File: src/rtl/c2c_mem_arbiter.sv
`timescale 1ns/1ps
// Merges instruction-read, data-read and data-write c2c masters onto one memory port, one transaction at a time.
// Strobe one cycle after a request is seen in IDLE; port ack is mem_ack itself; masters wait (hold request) until acked.
module c2c_mem_arbiter #(
  parameter int XLEN = 32
) (
  input  logic              clk,
  input  logic              reset_n,
  input  logic              instr_re,
  input  logic [XLEN/8-1:0] instr_sel,
  input  logic [XLEN-1:0]   instr_addr,
  output logic              instr_ack,
  output logic [31:0]       instr_data,
  input  logic              dr_re,
  input  logic [XLEN/8-1:0] dr_sel,
  input  logic [XLEN-1:0]   dr_addr,
  output logic              dr_ack,
  output logic [XLEN-1:0]   dr_data,
  input  logic              dw_we,
  input  logic [XLEN/8-1:0] dw_sel,
  input  logic [XLEN-1:0]   dw_addr,
  input  logic [XLEN-1:0]   dw_data,
  output logic              dw_ack,
  output logic              mem_re,
  output logic              mem_we,
  output logic [XLEN/8-1:0] mem_sel,
  output logic [XLEN-1:0]   mem_addr,
  output logic [XLEN-1:0]   mem_wdata,
  input  logic              mem_ack,
  input  logic [XLEN-1:0]   mem_rdata
);

  typedef enum logic [1:0] {IDLE, GNT_I, GNT_DR, GNT_DW} state_t;

  state_t            state_q, state_d;
  logic              prio_i_q, prio_i_d;
  logic              mem_re_q, mem_re_d;
  logic              mem_we_q, mem_we_d;
  logic [XLEN/8-1:0] mem_sel_q, mem_sel_d;
  logic [XLEN-1:0]   mem_addr_q, mem_addr_d;
  logic [XLEN-1:0]   mem_wdata_q, mem_wdata_d;
  logic              grant_i;

  // Fetch wins when it is owed a turn, or when no data traffic competes.
  assign grant_i = instr_re && (prio_i_q || !(dw_we || dr_re));

  always_ff @(posedge clk or negedge reset_n) begin
    if (!reset_n) begin
      state_q     <= IDLE;
      prio_i_q    <= 1'b0;
      mem_re_q    <= 1'b0;
      mem_we_q    <= 1'b0;
      mem_sel_q   <= '0;
      mem_addr_q  <= '0;
      mem_wdata_q <= '0;
    end else begin
      state_q     <= state_d;
      prio_i_q    <= prio_i_d;
      mem_re_q    <= mem_re_d;
      mem_we_q    <= mem_we_d;
      mem_sel_q   <= mem_sel_d;
      mem_addr_q  <= mem_addr_d;
      mem_wdata_q <= mem_wdata_d;
    end
  end

  always_comb begin
    state_d     = state_q;
    prio_i_d    = prio_i_q;
    mem_re_d    = mem_re_q;
    mem_we_d    = mem_we_q;
    mem_sel_d   = mem_sel_q;
    mem_addr_d  = mem_addr_q;
    mem_wdata_d = mem_wdata_q;
    case (state_q)
      IDLE: begin
        if (grant_i) begin
          state_d    = GNT_I;
          prio_i_d   = 1'b0;
          mem_re_d   = 1'b1;
          mem_sel_d  = instr_sel;
          mem_addr_d = instr_addr;
        end else if (dw_we) begin
          state_d     = GNT_DW;
          prio_i_d    = 1'b1;
          mem_we_d    = 1'b1;
          mem_sel_d   = dw_sel;
          mem_addr_d  = dw_addr;
          mem_wdata_d = dw_data;
        end else if (dr_re) begin
          state_d    = GNT_DR;
          prio_i_d   = 1'b1;
          mem_re_d   = 1'b1;
          mem_sel_d  = dr_sel;
          mem_addr_d = dr_addr;
        end
      end
      GNT_I, GNT_DR, GNT_DW: begin
        if (mem_ack) begin
          state_d  = IDLE;
          mem_re_d = 1'b0;
          mem_we_d = 1'b0;
        end
      end
      default: state_d = IDLE;
    endcase
  end

  assign mem_re    = mem_re_q;
  assign mem_we    = mem_we_q;
  assign mem_sel   = mem_sel_q;
  assign mem_addr  = mem_addr_q;
  assign mem_wdata = mem_wdata_q;

  assign instr_ack  = (state_q == GNT_I)  && mem_ack;
  assign dr_ack     = (state_q == GNT_DR) && mem_ack;
  assign dw_ack     = (state_q == GNT_DW) && mem_ack;
  assign instr_data = instr_ack ? mem_rdata[31:0] : 32'h0;
  assign dr_data    = dr_ack ? mem_rdata : '0;

endmodule

File: config.mk
export PLATFORM = ihp-sg13g2
export DESIGN_NAME = c2c_mem_arbiter
export DESIGN_NICKNAME = d
export VERILOG_FILES = /design/src/rtl/c2c_mem_arbiter.sv
export SDC_FILE = /design/constraint.sdc
export NUM_CORES = 1
export LEC_CHECK = 0
export BUFFER_PORTS_ARGS = -buffer_cell sg13g2_buf_2
export CAP_MARGIN = 0
export CORE_MARGIN = 20
export CORE_UTILIZATION = 43
export CTS_CLUSTER_DIAMETER = 100
export CTS_CLUSTER_SIZE = 8
export DETAILED_ROUTE_END_ITERATION = 12
export HOLD_SLACK_MARGIN = 0.15
export PLACE_DENSITY_LB_ADDON = 0.08
export SETUP_SLACK_MARGIN = 0.1
export SYNTH_ARGS = -nofsm -noshare
export SYNTH_HDL_FRONTEND = slang
export SYNTH_SLANG_ARGS = --single-unit
File: constraint.sdc
create_clock -name clk -period 0.99 [get_ports clk]
set_input_delay 0.099 -clock clk [delete_from_list [all_inputs] [get_ports clk]]
set_output_delay 0.099 -clock clk [all_outputs]
set_load 0.01 [all_outputs]
==> impl_metrics.env, run 1 <==
export IMPL_antenna_cells=0
export IMPL_start_util=0.443
export IMPL_syn_cell_area_mm2=0.00706
export IMPL_grt_max_degree=17
export IMPL_violations="max-fanout violations, negative setup slack"
export IMPL_cp_buffers_inverters=4
export IMPL_crit_slowest_cell="dfrbpq_2"
export IMPL_ant_nets=0
export IMPL_drive_above_1_share=0.462
export IMPL_dieArea_mm2=0.0283
export IMPL_path_delay_family="buffers and inverters"
export IMPL_required_ns=0.89
export IMPL_final_cell_count_no_fill=963
export IMPL_die_w_um=168
export IMPL_worst_path_most_repeated_cell="buf_8"
export IMPL_power_density_mw_per_mm2=1140
export IMPL_rsz0062_at_grt="true"
export IMPL_antenna_found_initial=0
export IMPL_syn_to_final_growth_pct=106
export IMPL_synth_cells=415
export IMPL_tightest_slew_ns=0.227
export IMPL_dp_cells=768
export IMPL_final_cell_mix="328 x buf_2, 145 x dlygate4sd3_1, 76 x o21ai_1, 71 x dfrbpq_1, 63 x and2_1"
export IMPL_first_global_vias=5737
export IMPL_fin_nets=1136
export IMPL_status="finished with violations"
export IMPL_grt_remaining_overflow=0
export IMPL_post_place_ws_ns=-0.0401
export IMPL_max_vdd_ir_drop_uv=20900
export IMPL_cp_max_fo=8
export IMPL_gp_congestion=0.603
export IMPL_nWellTaps=0
export IMPL_hold_viol_final=0
export IMPL_hp_class="primary input to flip-flop"
export IMPL_final_common_cell="buf_2"
export IMPL_synth_fp_nets=593
export IMPL_critical_path_max_stage_delay_ns=0.20
export IMPL_synth_area_per_cell_um2=17.0
export IMPL_dp_final_hpwl_mm=20.8
export IMPL_nFillCells=383
export IMPL_die_h_um=168
export IMPL_power_leakage_nw=297
export IMPL_vias=5905
export IMPL_cts_tree="done"
export IMPL_htreeDepth=4
export IMPL_io_buffers=314
export IMPL_slew_headroom=0.909
export IMPL_crit_chain="buf_8 > nor3_2 > buf_8 > buf_16 > and2_1 > buf_2"
export IMPL_critPathKind="flip-flop to output port"
export IMPL_fin_crit_sh=1.28
export IMPL_yosysWarningCount=1
export IMPL_final_core_util=0.913
export IMPL_clk_pin_slew_worst_paths_ns=0.03
export IMPL_rows=33
export IMPL_grtUsageTotal=0.159
export IMPL_synth_seq_cells=73
export IMPL_dr_pass1_iters=5
export IMPL_critical_path_startpoint_type="flip-flop"
export IMPL_wl_per_cell_um=35.7
export IMPL_cts_buffer_depth=2
export IMPL_placed_area_mm2=0.0104
export IMPL_setup_viol=138
export IMPL_fin_area_mm2=0.0145
export IMPL_wl_mm=34.4
export IMPL_ys_seq_area_frac=0.506
export IMPL_drv_fanout=1
export IMPL_maxCapViolCount=0
export IMPL_viasPerCell=6.13
export IMPL_core_mm2=0.0159
export IMPL_yosys_cell_types_count=21
export IMPL_insertion_delay_ns=0.33
export IMPL_maxSlewViolCount=0
export IMPL_fmax_mhz=790
export IMPL_cp_end_kind="output port"
export IMPL_cts_root_buf="buf_4"
export IMPL_drc_errors=0
export IMPL_min_period_ns=1.27
export IMPL_grt_pass1_wl_mm=48.7
export IMPL_worst_slack_ns=-0.277
export IMPL_cts_sinks=73
export IMPL_rrSetupSlack_ns=-0.13
export IMPL_clock_skew_ns=0.00533
export IMPL_num_io_pins=315
export IMPL_cts_buffers=17
export IMPL_arrival_ns=1.17
export IMPL_drt_initial_drc_count=433
[power breakdown]
| group | switching, mW | internal (mW) | total, mW |
|---|---|---|---|
| sequential | 0.619 | 6.04 | 6.66 |
| clock | 0.886 | 1.24 | 2.12 |
| combinational | 3.37 | 4.38 | 7.75 |
[cell type report]
class                           instances  area [µm²]  area share
Timing Repair Buffer                  563        7200       0.495
Sequential cell                        73        3580       0.246
Multi-Input combinational cell        298        3290       0.227
Clock buffer                           17         392      0.0270
Clock inverter                          7        38.1     0.00262
Inverter                                5        32.7     0.00225
[tightest hold or removal path, cell delays in order]
cell	delay, ns
buf_2	0.07
nor3_1	0.06
nor2b_2	0.07
buf_8	0.12
o21ai_1	0.06
[registers in the layout, indices dropped and copies added (netlist names)]
signal	cells
mem_addr	32
mem_wdata	32
state_q	2
mem_re	1
mem_sel	4
prio_i_q	1
mem_we	1
[through the flow]
step,TNS [ns],power [mW],hold slack (ns)
5_1_grt,-24.74,17.2,0.173
2_1_floorplan,0,8.91,0.173
6_report,-17.88,16.5,0.178
4_1_cts,-12.22,15.7,0.158
3_3_place_gp,0,11.5,0.265
3_5_place_dp,-0.105,11.7,0.264
[final timing paths]
check,startpoint,end,cells after the start
max in group asynchronous,reset_n,mem_addr[14]$_DFFE_PN0P_,4
min in group asynchronous,reset_n,mem_addr[16]$_DFFE_PN0P_,2
hold / removal,dr_re,prio_i_q$_DFFE_PN0P_,5
hold reg to reg,mem_addr[31]$_DFFE_PN0P_,mem_addr[31]$_DFFE_PN0P_,2
setup / recovery,state_q[0]$_DFFE_PN0P_,dr_data[0],6
setup reg to reg,state_q[1]$_DFFE_PN0P_,mem_we$_DFFE_PN0P_,11
[synth_stat cells (all sizes together)]
cell type	number	share of area
o21ai	76	0.098
dfrbpq	73	0.51
and2	64	0.082
buf	39	0.045
nand2	38	0.039
nor2b	37	0.048
a221oi	36	0.074
mux2	32	0.082
inv	5	0.0039
a21oi	4	0.0051
nor2	3	0.0036
and3	2	0.0036
nor3	2	0.0036
a21o	1	0.0018
nand2b	1	0.0013
nand3	1	0.0013
or2	1	0.0013
[kinds of logic (layout without fill, tap and decap cells)]
kind of cell    after synthesis  after routing  synth area share
mux                          32             32            0.0822
simple gates                149            149             0.183
compound gates              117            117             0.179
buf+inv                      44            592            0.0493
flops                        73             73             0.506
[routing by layer]
metal   track usage  wire length (µm)  up-vias
Metal3        0.202             12700      371
Metal1            -                 -     2620
Metal4       0.0179              2990        6
Metal5            0                39        -
Metal2        0.448             18700     2908
[timing repair]
action                                 4_1_cts  5_1_grt
pin swaps                                   30       25
hold buffers                               145        0
setup buffers                               21        5
endpoints found under the hold margin       73        0
setup endpoints to repair                  127      140
gates resized for setup                    110       30
(Power assumes the default switching activity.)
==> run 2: changes to the inputs <==
--- a/config.mk
+++ b/config.mk
@@ -14,6 +14,7 @@
 export DETAILED_ROUTE_END_ITERATION = 12
 export HOLD_SLACK_MARGIN = 0.15
 export PLACE_DENSITY_LB_ADDON = 0.08
+export RECOVER_POWER = 50
 export SETUP_SLACK_MARGIN = 0.1
 export SYNTH_ARGS = -nofsm -noshare
 export SYNTH_HDL_FRONTEND = slang
==> impl_metrics.env, run 2 (synthesis gave the netlist of run 1 again) <==
export IMPL_status="finished with violations"
export IMPL_violations="max-fanout violations, negative setup slack"
export IMPL_grt_remaining_overflow=0
export IMPL_power_leakage_nw=297
export IMPL_cts_buffers=17
export IMPL_dieArea_mm2=0.0283
export IMPL_final_cell_mix="308 x buf_2, 145 x dlygate4sd3_1, 76 x o21ai_1, 71 x dfrbpq_1, 63 x and2_1"
export IMPL_num_io_pins=315
export IMPL_critPathKind="flip-flop to output port"
export IMPL_die_w_um=168
export IMPL_internal_power_mw=11.6
export IMPL_wl_metal2_mm=18.6
export IMPL_worst_path_most_repeated_cell="buf_8"
export IMPL_grtUsageTotal=0.159
export IMPL_fin_crit_sh=1.28
export IMPL_cts_tree="done"
export IMPL_wl_per_cell_um=35.7
export IMPL_min_from="dr_re"
export IMPL_crit_chain="buf_8 > nor3_2 > buf_8 > buf_16 > and2_1 > buf_2"
export IMPL_antenna_cells=0
export IMPL_power_density_mw_per_mm2=1140
export IMPL_clock_skew_ns=0.00515
export IMPL_final_cell_count_no_fill=963
export IMPL_fin_area_mm2=0.0145
export IMPL_cp_end_kind="output port"
export IMPL_dr_pass1_iters=4
export IMPL_grt_max_degree=17
export IMPL_dp_cells=768
export IMPL_drive_above_1_share=0.440
export IMPL_cts_sinks=73
export IMPL_dp_final_hpwl_mm=20.8
export IMPL_drc_errors=0
export IMPL_wl_mm=34.4
export IMPL_tightest_slew_ns=0.276
export IMPL_antenna_found_initial=0
export IMPL_ant_nets=0
export IMPL_final_common_cell="buf_2"
export IMPL_io_buffers=314
export IMPL_fmax_mhz=788
export IMPL_r2r_end="mem_addr[26]$_DFFE_PN0P_"
export IMPL_required_ns=0.89
export IMPL_syn_to_final_growth_pct=105
export IMPL_maxSlewViolCount=0
export IMPL_viasPerCell=6.13
export IMPL_holdWs_ns=0.179
export IMPL_start_util=0.443
export IMPL_first_global_vias=5737
export IMPL_wl_metal4_mm=3.14
export IMPL_min_period_ns=1.27
export IMPL_hp_class="primary input to flip-flop"
export IMPL_cts_buffer_depth=2
export IMPL_max_vdd_ir_drop_uv=20800
export IMPL_switching_share=0.296
export IMPL_worst_slack_ns=-0.279
export IMPL_die_h_um=168
export IMPL_fin_nets=1136
export IMPL_cp_max_fo=8
export IMPL_cts_root_buf="buf_4"
export IMPL_rsz0062_at_grt="true"
export IMPL_clk_pin_slew_worst_paths_ns=0.03
export IMPL_rows=33
export IMPL_slew_headroom=0.890
export IMPL_holdPathStages=5
export IMPL_critical_path_max_stage_delay_ns=0.20
export IMPL_rrSetupSlack_ns=-0.13
export IMPL_drt_initial_drc_count=426
export IMPL_htreeDepth=4
export IMPL_arrival_ns=1.17
export IMPL_final_core_util=0.910
export IMPL_hold_viol_final=0
export IMPL_placed_area_mm2=0.0104
export IMPL_ff2ff_path_depth=8
export IMPL_rr_startpoint="state_q[1]$_DFFE_PN0P_"
export IMPL_clkPwrFrac=0.129
export IMPL_core_mm2=0.0159
export IMPL_maxCapViolCount=0
export IMPL_setup_viol=138
export IMPL_min_to="prio_i_q$_DFFE_PN0P_"
export IMPL_p_sw_mw=4.88
export IMPL_highest_layer="Metal5"
export IMPL_power_frac_comb=0.467
export IMPL_insertion_delay_ns=0.33
export IMPL_crit_slowest_cell="dfrbpq_2"
export IMPL_critical_path_startpoint_type="flip-flop"
export IMPL_tns_ns=-17.88
export IMPL_nWellTaps=0
export IMPL_metal3_length_mm=12.6
export IMPL_seq_power_share=0.404
export IMPL_vias=5908
export IMPL_gp_congestion=0.603
export IMPL_nFillCells=401
export IMPL_drv_fanout=1
export IMPL_grt_pass1_wl_mm=48.7
run 2: changes by cell type in the layout (fill, tap and decap cells not counted):
| cell | previous run | this run |
|---|---|---|
| buf_1 | 38 | 59 |
| buf_2 | 328 | 308 |
| buf_4 | 5 | 4 |
run 2: critical path, delay by kind of cell, from the launching register on:
family                 cells  cell delay [ns]
buffers and inverters      4             0.38
DFF                        1             0.20
and+or+nand+nor            2             0.25
run 2: power by group through the flow:
stage	logic, mW	clock network [mW]	registers (mW)
floorplan	2.16	0	6.75
global placement	5.05	0	6.50
detailed placement	5.16	0	6.54
CTS	7.00	2.09	6.58
global route	8.09	2.25	6.75
finish	7.68	2.12	6.65
run 2: cell type report:
| type | count | area, µm² | area share |
|---|---|---|---|
| clock buffer | 17 | 392 | 0.0270 |
| clock inverter | 7 | 38.1 | 0.00263 |
| inverter | 5 | 32.7 | 0.00225 |
| multi-input combinational | 298 | 3290 | 0.227 |
| sequential | 73 | 3580 | 0.247 |
| timing repair buffer | 563 | 7160 | 0.494 |
run 2: metal layers:
metal,track usage,up-vias
Metal5,0,-
Metal4,0.0179,4
Metal1,-,2619
Metal2,0.448,2902
Metal3,0.202,383
run 2: worst max path at each step:
stage                                 startpoint                  endpoint  slack (ns)  depth (start not counted)
after floorplan           state_q[0]$_DFFE_PN0P_  mem_addr[17]$_DFFE_PN0P_        0.08                          6
after global placement    state_q[1]$_DFFE_PN0P_  mem_addr[22]$_DFFE_PN0P_        0.03                          6
after detailed placement  state_q[0]$_DFFE_PN0P_  mem_addr[15]$_DFFE_PN0P_       -0.04                          6
after CTS                 state_q[0]$_DFFE_PN0P_                dr_data[0]       -0.23                          6
after global routing      state_q[0]$_DFFE_PN0P_                dr_data[0]       -0.33                          6
final                     state_q[0]$_DFFE_PN0P_               dr_data[15]       -0.28                          6
run 2: timing repair:
item | in CTS | in global routing
pin swaps | 30 | 25
setup buffers | 21 | 5
gates cloned | 0 | 0
gates resized for setup | 110 | 30
hold endpoints to repair | 73 | 0
endpoints found under the setup margin | 127 | 140
hold buffers | 145 | 0
run 2: stage by stage:
stage / power, mW / setup WS, ns
3_3_place_gp: 11.5 / 0.0312
5_1_grt: 17.1 / -0.333
3_5_place_dp: 11.7 / -0.0401
2_1_floorplan: 8.91 / 0.0823
4_1_cts: 15.7 / -0.228
6_report: 16.5 / -0.279
==> run 3: changes to the inputs <==
--- a/config.mk
+++ b/config.mk
@@ -12,6 +12,7 @@
 export CTS_CLUSTER_DIAMETER = 100
 export CTS_CLUSTER_SIZE = 8
 export DETAILED_ROUTE_END_ITERATION = 12
+export GPL_TIMING_DRIVEN = 0
 export HOLD_SLACK_MARGIN = 0.15
 export PLACE_DENSITY_LB_ADDON = 0.08
 export RECOVER_POWER = 50
==> impl_metrics.env, run 3 (synthesis gave the netlist of run 1 again) <==
export IMPL_min_period_ns=1.35
export IMPL_post_place_ws_ns=-0.490
export IMPL_nWellTaps=0
export IMPL_cp_buffers_inverters=7
export IMPL_crit_slowest_cell="dfrbpq_2"
export IMPL_drv_fanout=1
export IMPL_final_cell_mix="321 x buf_2, 146 x dlygate4sd3_1, 76 x o21ai_1, 70 x buf_1, 70 x dfrbpq_1"
export IMPL_required_ns=1.18
export IMPL_drt_initial_drc_count=575
export IMPL_viasPerCell=6.55
export IMPL_worst_slack_ns=-0.359
export IMPL_power_mw=17.4
export IMPL_path_delay_family="buffers and inverters"
export IMPL_setup_viol=139
export IMPL_hp_class="primary input to flip-flop"
export IMPL_fin_nets=1171
export IMPL_start_util=0.443
export IMPL_max_vdd_ir_drop_uv=12700
export IMPL_fmax_mhz=741
export IMPL_clock_skew_ns=0.00908
export IMPL_maxCapViolCount=0
export IMPL_slew_headroom=0.887
export IMPL_clk_pin_slew_worst_paths_ns=0.04
export IMPL_insertion_delay_ns=0.34
export IMPL_grtUsageTotal=0.167
export IMPL_cts_buffer_depth=2
export IMPL_placed_area_mm2=0.0103
export IMPL_final_core_util=0.940
export IMPL_die_w_um=168
export IMPL_first_global_vias=5980
export IMPL_power_leakage_nw=288
export IMPL_cp_max_fo=3
export IMPL_drive_above_1_share=0.411
export IMPL_vias=6539
export IMPL_dr_pass1_iters=5
export IMPL_wl_metal2_mm=20.4
export IMPL_critical_path_startpoint_type="flip-flop"
export IMPL_grt_remaining_overflow=0
export IMPL_power_density_mw_per_mm2=1160
export IMPL_wl_mm=39.9
export IMPL_num_io_pins=315
export IMPL_syn_to_final_growth_pct=112
export IMPL_critPathKind="flip-flop to flip-flop"
export IMPL_wl_metal4_mm=4.93
export IMPL_rows=33
export IMPL_critical_path_max_stage_delay_ns=0.20
export IMPL_final_common_cell="buf_2"
export IMPL_cts_sinks=73
export IMPL_maxSlewViolCount=0
export IMPL_grt_pass1_wl_mm=51.0
export IMPL_hold_viol_final=0
export IMPL_ant_nets=0
export IMPL_holdWs_ns=0.197
export IMPL_crit_chain="buf_2 > nor2_2 > buf_2 > buf_1 > nor2b_2 > buf_8 > buf_16 > buf_16 > buf_1 > o21ai_1 > o21ai_1"
export IMPL_tightest_slew_ns=0.282
export IMPL_grt_max_degree=17
export IMPL_final_cell_count_no_fill=998
export IMPL_drc_errors=0
export IMPL_tns_ns=-33.98
export IMPL_core_mm2=0.0159
export IMPL_dp_final_hpwl_mm=21.3
export IMPL_die_h_um=168
export IMPL_wl_per_cell_um=40.0
export IMPL_violations="max-fanout violations, negative setup slack"
export IMPL_rsz0062_at_grt="true"
export IMPL_antenna_cells=0
export IMPL_cts_root_buf="buf_4"
export IMPL_antenna_found_initial=0
export IMPL_fin_area_mm2=0.0150
export IMPL_cp_end_kind="flip-flop"
export IMPL_gp_congestion=0.594
export IMPL_htreeDepth=4
export IMPL_io_buffers=314
export IMPL_dieArea_mm2=0.0283
export IMPL_cts_tree="done"
export IMPL_status="finished with violations"
export IMPL_dp_cells=778
export IMPL_arrival_ns=1.54
export IMPL_metal3_length_mm=14.5
export IMPL_fin_crit_sh=1.36
export IMPL_cts_buffers=17
run 3: path summary, 6_finish.rpt:
kind                                    startpoint                   endpoint  slack [ns]  depth (start not counted)
max                         state_q[1]$_DFFE_PN0P_   mem_addr[28]$_DFFE_PN0P_       -0.36                         11
min                                          dw_we    mem_addr[0]$_DFFE_PN0P_        0.20                          5
max reg2reg                 state_q[1]$_DFFE_PN0P_   mem_addr[28]$_DFFE_PN0P_       -0.36                         11
min reg2reg                mem_addr[4]$_DFFE_PN0P_    mem_addr[4]$_DFFE_PN0P_        0.29                          2
max in group asynchronous                  reset_n  mem_wdata[17]$_DFFE_PN0P_        0.06                          5
min in group asynchronous                  reset_n     mem_sel[3]$_DFFE_PN0P_        0.37                          3
run 3: repair_timing:
action	in CTS	in global routing
pin swaps	63	39
gates resized for setup	145	32
hold endpoints to repair	75	0
cloned	0	0
endpoints found under the setup margin	145	148
hold buffers	146	0
setup buffers	33	17
run 3: final cells by class:
cell class,count,area (µm²)
fill,322,956
sequential,73,3580
timing repair buffer,559,7010
multi-input combinational,298,3160
clock buffer,17,392
buffer,39,764
inverter,5,32.7
clock inverter,7,38.1
run 3: worst register-to-register path, stage delays in order (launching register included):
cell      delay, ns
dfrbpq_2       0.20
buf_2          0.08
nor2_2         0.07
buf_2          0.09
buf_1          0.08
nor2b_2        0.13
buf_8          0.09
buf_16         0.07
buf_16         0.07
buf_1          0.11
o21ai_1        0.09
o21ai_1        0.13
run 3: power by group:
group	total, mW	internal [mW]	switching, mW
combinational	8.54	4.79	3.75
sequential	6.69	6.04	0.645
clock	2.19	1.24	0.947
total	17.4	12.1	5.34
run 3: layer usage:
layer   global-route usage  part of all wire  vias to the layer above
Metal5                   0            0.0016                        -
Metal4              0.0292              0.12                       13
Metal3               0.212              0.36                      641
Metal2               0.463              0.51                     3205
Metal1                   -                 -                     2680
